**src/rtl/pcm_serial_pkg.sv**
```systemverilog
// Shared types and helpers for the PCM/TDM serializer.
package pcm_serial_pkg;

  typedef enum logic {
    PCM_MODE_LJ,
    PCM_MODE_I2S
  } pcm_mode_e;

  typedef enum logic {
    SER_IDLE,
    SER_RUN
  } ser_state_e;

  function automatic int frame_bits(input int channels, input int slot_width);
    return channels * slot_width;
  endfunction

endpackage

```
**src/rtl/pcm_frame_fifo.sv**
```systemverilog
// Synchronous frame FIFO with show-ahead head word and registered occupancy.
module pcm_frame_fifo #(
  parameter int WIDTH = 32,
  parameter int DEPTH = 4
) (
  input  logic                           bit_clock_in,
  input  logic                           rst_active_high,
  input  logic                           push,
  input  logic [WIDTH-1:0]               wr_data,
  input  logic                           pop,
  output logic [WIDTH-1:0]               rd_data,
  output logic                           full,
  output logic                           empty,
  output logic [$clog2(DEPTH+1)-1:0]     level
);

  localparam int AW = (DEPTH > 1) ? $clog2(DEPTH) : 1;
  localparam int LW = $clog2(DEPTH + 1);

  logic [WIDTH-1:0] mem_reg [DEPTH];
  logic [AW-1:0]    wr_ptr_reg;
  logic [AW-1:0]    rd_ptr_reg;
  logic [LW-1:0]    level_reg;
  logic             push_ok;
  logic             pop_ok;

  assign full    = (level_reg == LW'(DEPTH));
  assign empty   = (level_reg == '0);
  assign level   = level_reg;
  assign push_ok = push && !full;
  assign pop_ok  = pop && !empty;
  // Head is read combinationally so a pop can land in the shift register on the same edge.
  assign rd_data = mem_reg[rd_ptr_reg];

  always_ff @(posedge bit_clock_in) begin
    if (push_ok) begin
      mem_reg[wr_ptr_reg] <= wr_data;
    end
  end

  always_ff @(posedge bit_clock_in) begin
    if (rst_active_high) begin
      wr_ptr_reg <= '0;
      rd_ptr_reg <= '0;
      level_reg  <= '0;
    end else begin
      if (push_ok) wr_ptr_reg <= wr_ptr_reg + AW'(1);
      if (pop_ok)  rd_ptr_reg <= rd_ptr_reg + AW'(1);
      case ({push_ok, pop_ok})
        2'b10:   level_reg <= level_reg + LW'(1);
        2'b01:   level_reg <= level_reg - LW'(1);
        default: level_reg <= level_reg;
      endcase
    end
  end

endmodule

```
**src/rtl/pcm_tdm_serializer.sv**
```systemverilog
// N-channel PCM-to-serial DAC driver with frame FIFO, LJ or I2S framing.
module pcm_tdm_serializer
  import pcm_serial_pkg::*;
#(
  parameter int        SAMPLE_WIDTH = 16,
  parameter int        SLOT_WIDTH   = 16,
  parameter int        CHANNELS     = 2,
  parameter int        FIFO_DEPTH   = 4,
  parameter pcm_mode_e MODE         = PCM_MODE_LJ
) (
  input  logic                                bit_clock_in,
  input  logic                                rst_active_high,
  input  logic [CHANNELS*SAMPLE_WIDTH-1:0]    frame_data,
  input  logic                                frame_valid,
  output logic                                frame_ready,
  input  logic                                enable,
  output logic                                serial_data_out,
  output logic                                bit_clock_out,
  output logic                                LR_select,
  output logic                                underrun,
  output logic [$clog2(FIFO_DEPTH+1)-1:0]     fifo_level
);

  localparam int FRAME_BITS = frame_bits(CHANNELS, SLOT_WIDTH);
  localparam int HALF_BITS  = FRAME_BITS / 2;
  localparam int IDX_W      = $clog2(FRAME_BITS);
  localparam int DATA_W     = CHANNELS * SAMPLE_WIDTH;

  ser_state_e            state_reg, state_next;
  logic [IDX_W-1:0]      bit_idx_reg, bit_idx_next;
  logic [FRAME_BITS-1:0] shift_reg, shift_next;
  logic                  i2s_dly_reg;
  logic                  lr_reg, lr_next;
  logic                  underrun_reg, underrun_next;

  logic                  load;
  logic                  last_bit;
  logic                  fifo_full;
  logic                  fifo_empty;
  logic [DATA_W-1:0]     fifo_head;
  logic [FRAME_BITS-1:0] padded_head;

  assign bit_clock_out = bit_clock_in;
  assign frame_ready   = !fifo_full;

  pcm_frame_fifo #(
    .WIDTH (DATA_W),
    .DEPTH (FIFO_DEPTH)
  ) u_fifo (
    .bit_clock_in    (bit_clock_in),
    .rst_active_high (rst_active_high),
    .push            (frame_valid && frame_ready),
    .wr_data         (frame_data),
    .pop             (load && !fifo_empty),
    .rd_data         (fifo_head),
    .full            (fifo_full),
    .empty           (fifo_empty),
    .level           (fifo_level)
  );

  // Each sample sits left-aligned in its slot; the low pad bits are zero.
  genvar gi;
  generate
    for (gi = 0; gi < CHANNELS; gi++) begin : gen_pad
      assign padded_head[gi*SLOT_WIDTH +: SLOT_WIDTH] =
        SLOT_WIDTH'(fifo_head[gi*SAMPLE_WIDTH +: SAMPLE_WIDTH]) << (SLOT_WIDTH - SAMPLE_WIDTH);
    end
  endgenerate

  assign last_bit = (bit_idx_reg == IDX_W'(FRAME_BITS - 1));

  always_comb begin
    state_next = state_reg;
    load       = 1'b0;
    case (state_reg)
      SER_IDLE: begin
        if (enable) begin
          load       = 1'b1;
          state_next = SER_RUN;
        end
      end
      SER_RUN: begin
        if (last_bit) begin
          if (enable) load = 1'b1;
          else        state_next = SER_IDLE;
        end
      end
      default: state_next = SER_IDLE;
    endcase

    bit_idx_next = '0;
    if (state_reg == SER_RUN && !last_bit && !load) begin
      bit_idx_next = bit_idx_reg + IDX_W'(1);
    end

    shift_next = shift_reg;
    if (load) begin
      shift_next = fifo_empty ? '0 : padded_head;
    end else if (state_reg == SER_RUN) begin
      // Zero fill leaves the register clear after the final shift of a frame.
      shift_next = shift_reg << 1;
    end

    lr_next       = (state_next == SER_RUN) && (bit_idx_next >= IDX_W'(HALF_BITS));
    underrun_next = load && fifo_empty;
  end

  always_ff @(posedge bit_clock_in) begin
    if (rst_active_high) begin
      state_reg    <= SER_IDLE;
      bit_idx_reg  <= '0;
      shift_reg    <= '0;
      i2s_dly_reg  <= 1'b0;
      lr_reg       <= 1'b0;
      underrun_reg <= 1'b0;
    end else begin
      state_reg    <= state_next;
      bit_idx_reg  <= bit_idx_next;
      shift_reg    <= shift_next;
      i2s_dly_reg  <= shift_reg[FRAME_BITS-1];
      lr_reg       <= lr_next;
      underrun_reg <= underrun_next;
    end
  end

  assign serial_data_out = (MODE == PCM_MODE_I2S) ? i2s_dly_reg : shift_reg[FRAME_BITS-1];
  assign LR_select       = lr_reg;
  assign underrun        = underrun_reg;

endmodule
```
**config.mk**
```make
export PLATFORM = ihp-sg13g2
export DESIGN_NAME = pcm_tdm_serializer
export DESIGN_NICKNAME = d
export VERILOG_FILES = /design/src/rtl/pcm_serial_pkg.sv /design/src/rtl/pcm_frame_fifo.sv /design/src/rtl/pcm_tdm_serializer.sv
export SDC_FILE = /design/constraint.sdc
export NUM_CORES = 1
export LEC_CHECK = 0
export BUFFER_PORTS_ARGS = -buffer_cell sg13g2_buf_2
export CAP_MARGIN = 10
export CORE_MARGIN = 20
export CORE_UTILIZATION = 54
export CTS_BUF_LIST = sg13g2_buf_8
export CTS_CLUSTER_SIZE = 6
export DETAILED_ROUTE_END_ITERATION = 8
export PLACE_DENSITY = 0.71
export SYNTH_ARGS = -nofsm -noshare
export SYNTH_HDL_FRONTEND = slang
export SYNTH_SLANG_ARGS = --single-unit
```
**constraint.sdc**
```tcl
create_clock -name bit_clock_in -period 1.4 [get_ports bit_clock_in]
set_clock_uncertainty 0.15 [all_clocks]
set_input_delay 0.07 -clock bit_clock_in [delete_from_list [all_inputs] [get_ports bit_clock_in]]
set_output_delay 0.07 -clock bit_clock_in [all_outputs]
set_load 0.05 [all_outputs]
```
==> metrics.txt <==
Syn Area/Cell=25.2 µm²; Non-Filler Instances=936; r2r setup slk=between 0.08 and 0.09 ns; Clock Latency Late Sink=~0.37 ns; max-fanout violation count=1; row count=42; cell taking the most area after synthesis=dfrbpq_1; Lkg Pwr=approximately 620 nW; Yosys top cell area share=~59%; RSZ-0062 raised after global routing=no; status=finished, violations left; largest cells by area after synthesis=dfrbpq_1 59%, mux2_1 16%, mux4_1 8.3%, a221oi_1 3.4%, o21ai_1 2.4%; Largest register FFs=approximately 130; # diodes=0; Power Density=about 800 mW/mm²; Synth Register Bits=around 180; Worst Path Required=1.50 ns; post-synth cell types=32; Peak supply drop=around 13 mV; Final ANT Viol Nets=0; Critical Path, Cell by Cell=nand2b_2, o21ai_1, nor3_2, buf_8, buf_1, mux2_1; Pins Over Slew Limit=0; initial antenna violation count=0; min-delay src=frame_data[25]; Comb pwr share=about 11%; Die Width=205 µm; YS warnings=1; PnR Total Power=between 10 and 15 mW; Filler cells=~1.1k; Syn Std Cell Area=0.0147 mm²; fraction of layout cells with a size suffix above 1=about 16%; WL/cell=~26 µm; Slew headroom=between 80% and 90%; Commonest cells post-synth=176 x dfrbpq_1, 129 x mux2_1, 39 x o21ai_1; Port Buffers=43; Tapcells=0; RePlAce Congestion=just under 0.5; P_sw=2.63 mW; Tmin final=~1.3 ns; Syn-to-layout area delta=25.8%; Power Internal=about 12 mW; CP startpoint=u_fifo.level[0]; Initial Util=56.4%; core box area=0.0261 mm²; Sw Share=around 18%; max_cap viols=0; gr ovfl total=0; sequential area share after synthesis=58.5%; Reg2Reg Launch Point=u_fifo.level[0]; clock-pin slew on the worst setup and hold paths=0.03 ns; nets=958; DR vias/cell=between 5 and 6; 1st-iter DRT viols=roughly 230; # DRC=0; num ports=44; Crit Path Class=flip-flop to flip-flop; first-pass GRT wire length=slightly below 40000 µm; pin count of the biggest net entering global routing=17; vias in the first global route=between 5k and 6k; cells after synthesis=585; clock power share=29.0%; Flop pwr share=about three fifths; placed wire-length estimate=17800 µm; total global-route track usage=7.97%; final hold violation count=0; DP Cell Count=between 800 and 900; CP endpoint kind=flip-flop; Slowest-stage cell, CP=dfrbpq_2; die area=roughly 0.042 mm²; Total Routed Length=24300 µm; Worst-Margin Slew=between 0.2 and 0.3 ns; most frequent cell after synthesis=dfrbpq_1; worst stage delay on the critical path=around 0.19 ns; CP Launch Type=flip-flop; failing checks=fanout limit; critical path arrival=about 1.4 ns; worst hold path type=input port to flip-flop; Final Setup Violations=0; vias=approximately 5.3k; Synth Flop Type=dfrbpq_1; TNS Setup=0 ns; Max Fanout on Critical Path=8; chip height=~210 µm; CTS tree=done; fin crit share=a little over nine tenths; first-pass iteration count of the detailed router=4; f_max=~0.76 GHz
## worst paths after layout
| path | endpoint | depth (start not counted) |
|---|---|---|
| setup / recovery | u_fifo.mem_reg[0][19] | 6 |
| hold / removal | u_fifo.mem_reg[1][25] | 3 |
| setup reg to reg | u_fifo.mem_reg[0][19] | 6 |
| hold reg to reg | shift_reg[0] | 2 |
## repair_timing
| item | in CTS | in global routing |
|---|---|---|
| endpoints found under the setup margin | 5 | 37 |
| hold endpoints to repair | 154 | 0 |
| hold buffers | 36 | 0 |
| resized for setup | 4 | 7 |
| pin swaps | 0 | 2 |
| setup buffers | 0 | 2 |
## cell families after synthesis
| family | Yosys count | synth area share, % |
|---|---|---|
| flip-flops | 176 | 58.5 |
| multiplexers | 161 | 24.2 |
| buffers and inverters | 85 | 5.77 |
| AO/OA/AOI/OAI | 81 | 6.32 |
| AND/OR/NAND/NOR | 75 | 4.60 |
| XOR/XNOR | 6 | 0.591 |
| other | 1 | 0.0492 |
## power by group through the flow
stage	sequential [mW]	combinational, mW	clock, mW
floorplan	8.87	1.28	0.0602
global placement	8.99	1.54	0.0667
detailed placement	9.04	1.58	0.0667
CTS	8.99	1.67	4.40
global route	9.08	1.82	4.63
finish	8.97	1.67	4.35
## worst max-delay path: cells and delay by family (launching register included)
family	cells	cell delay, ns
AND/OR/NAND/NOR	2	0.30
buffers and inverters	2	0.26
flip-flops	1	0.19
multiplexers	1	0.17
AO/OA/AOI/OAI	1	0.14
## layout make-up
cell class | instances | area (µm²) | share of cell area [%]
timing repair buffer | 156 | 1850 | 9.96
tie | 176 | 1280 | 6.89
multi-input combinational | 323 | 5270 | 28.4
sequential | 176 | 8630 | 46.5
inverter | 36 | 198 | 1.07
clock inverter | 16 | 87.1 | 0.470
clock buffer | 53 | 1240 | 6.66
## per-layer routing
layer,vias up,routed length (µm),global-route usage [%]
Metal5,-,0,0
Metal3,73,10500,12.4
Metal2,2399,13300,20.4
Metal1,2838,-,-
Metal4,0,457,0
## cell usage in the layout, fill, tap and decap left out, types with 4 or more instances in the layout
master         instances
a21oi_1                4
a221oi_1              35
buf_1                 37
buf_2                 62
buf_4                  9
buf_8                 65
dfrbpq_1             173
dlygate4sd3_1         36
inv_1                 51
mux2_1               129
mux4_1                32
nand2_1                5
nand3_1               35
nor2_1                14
nor2b_1                5
o21ai_1               39
tiehi                176
## through the flow
| stage | cell area, µm² | hold slack, ns | utilization [%] | worst slack [ns] |
|---|---|---|---|---|
| after detailed placement | 16600 | 0.0415 | 63.5 | -0.00672 |
| after CTS | 18500 | 0.109 | 70.8 | 0.0231 |
| final | 18500 | 0.133 | 70.9 | 0.0802 |
| after global placement | 16600 | 0.0415 | 63.5 | 0.0478 |
| after global routing | 18500 | 0.107 | 70.9 | 0.00146 |
| after floorplan | 16000 | 0.0346 | - | -0.0305 |
No activity file was read; power rests on OpenSTA's default activity.
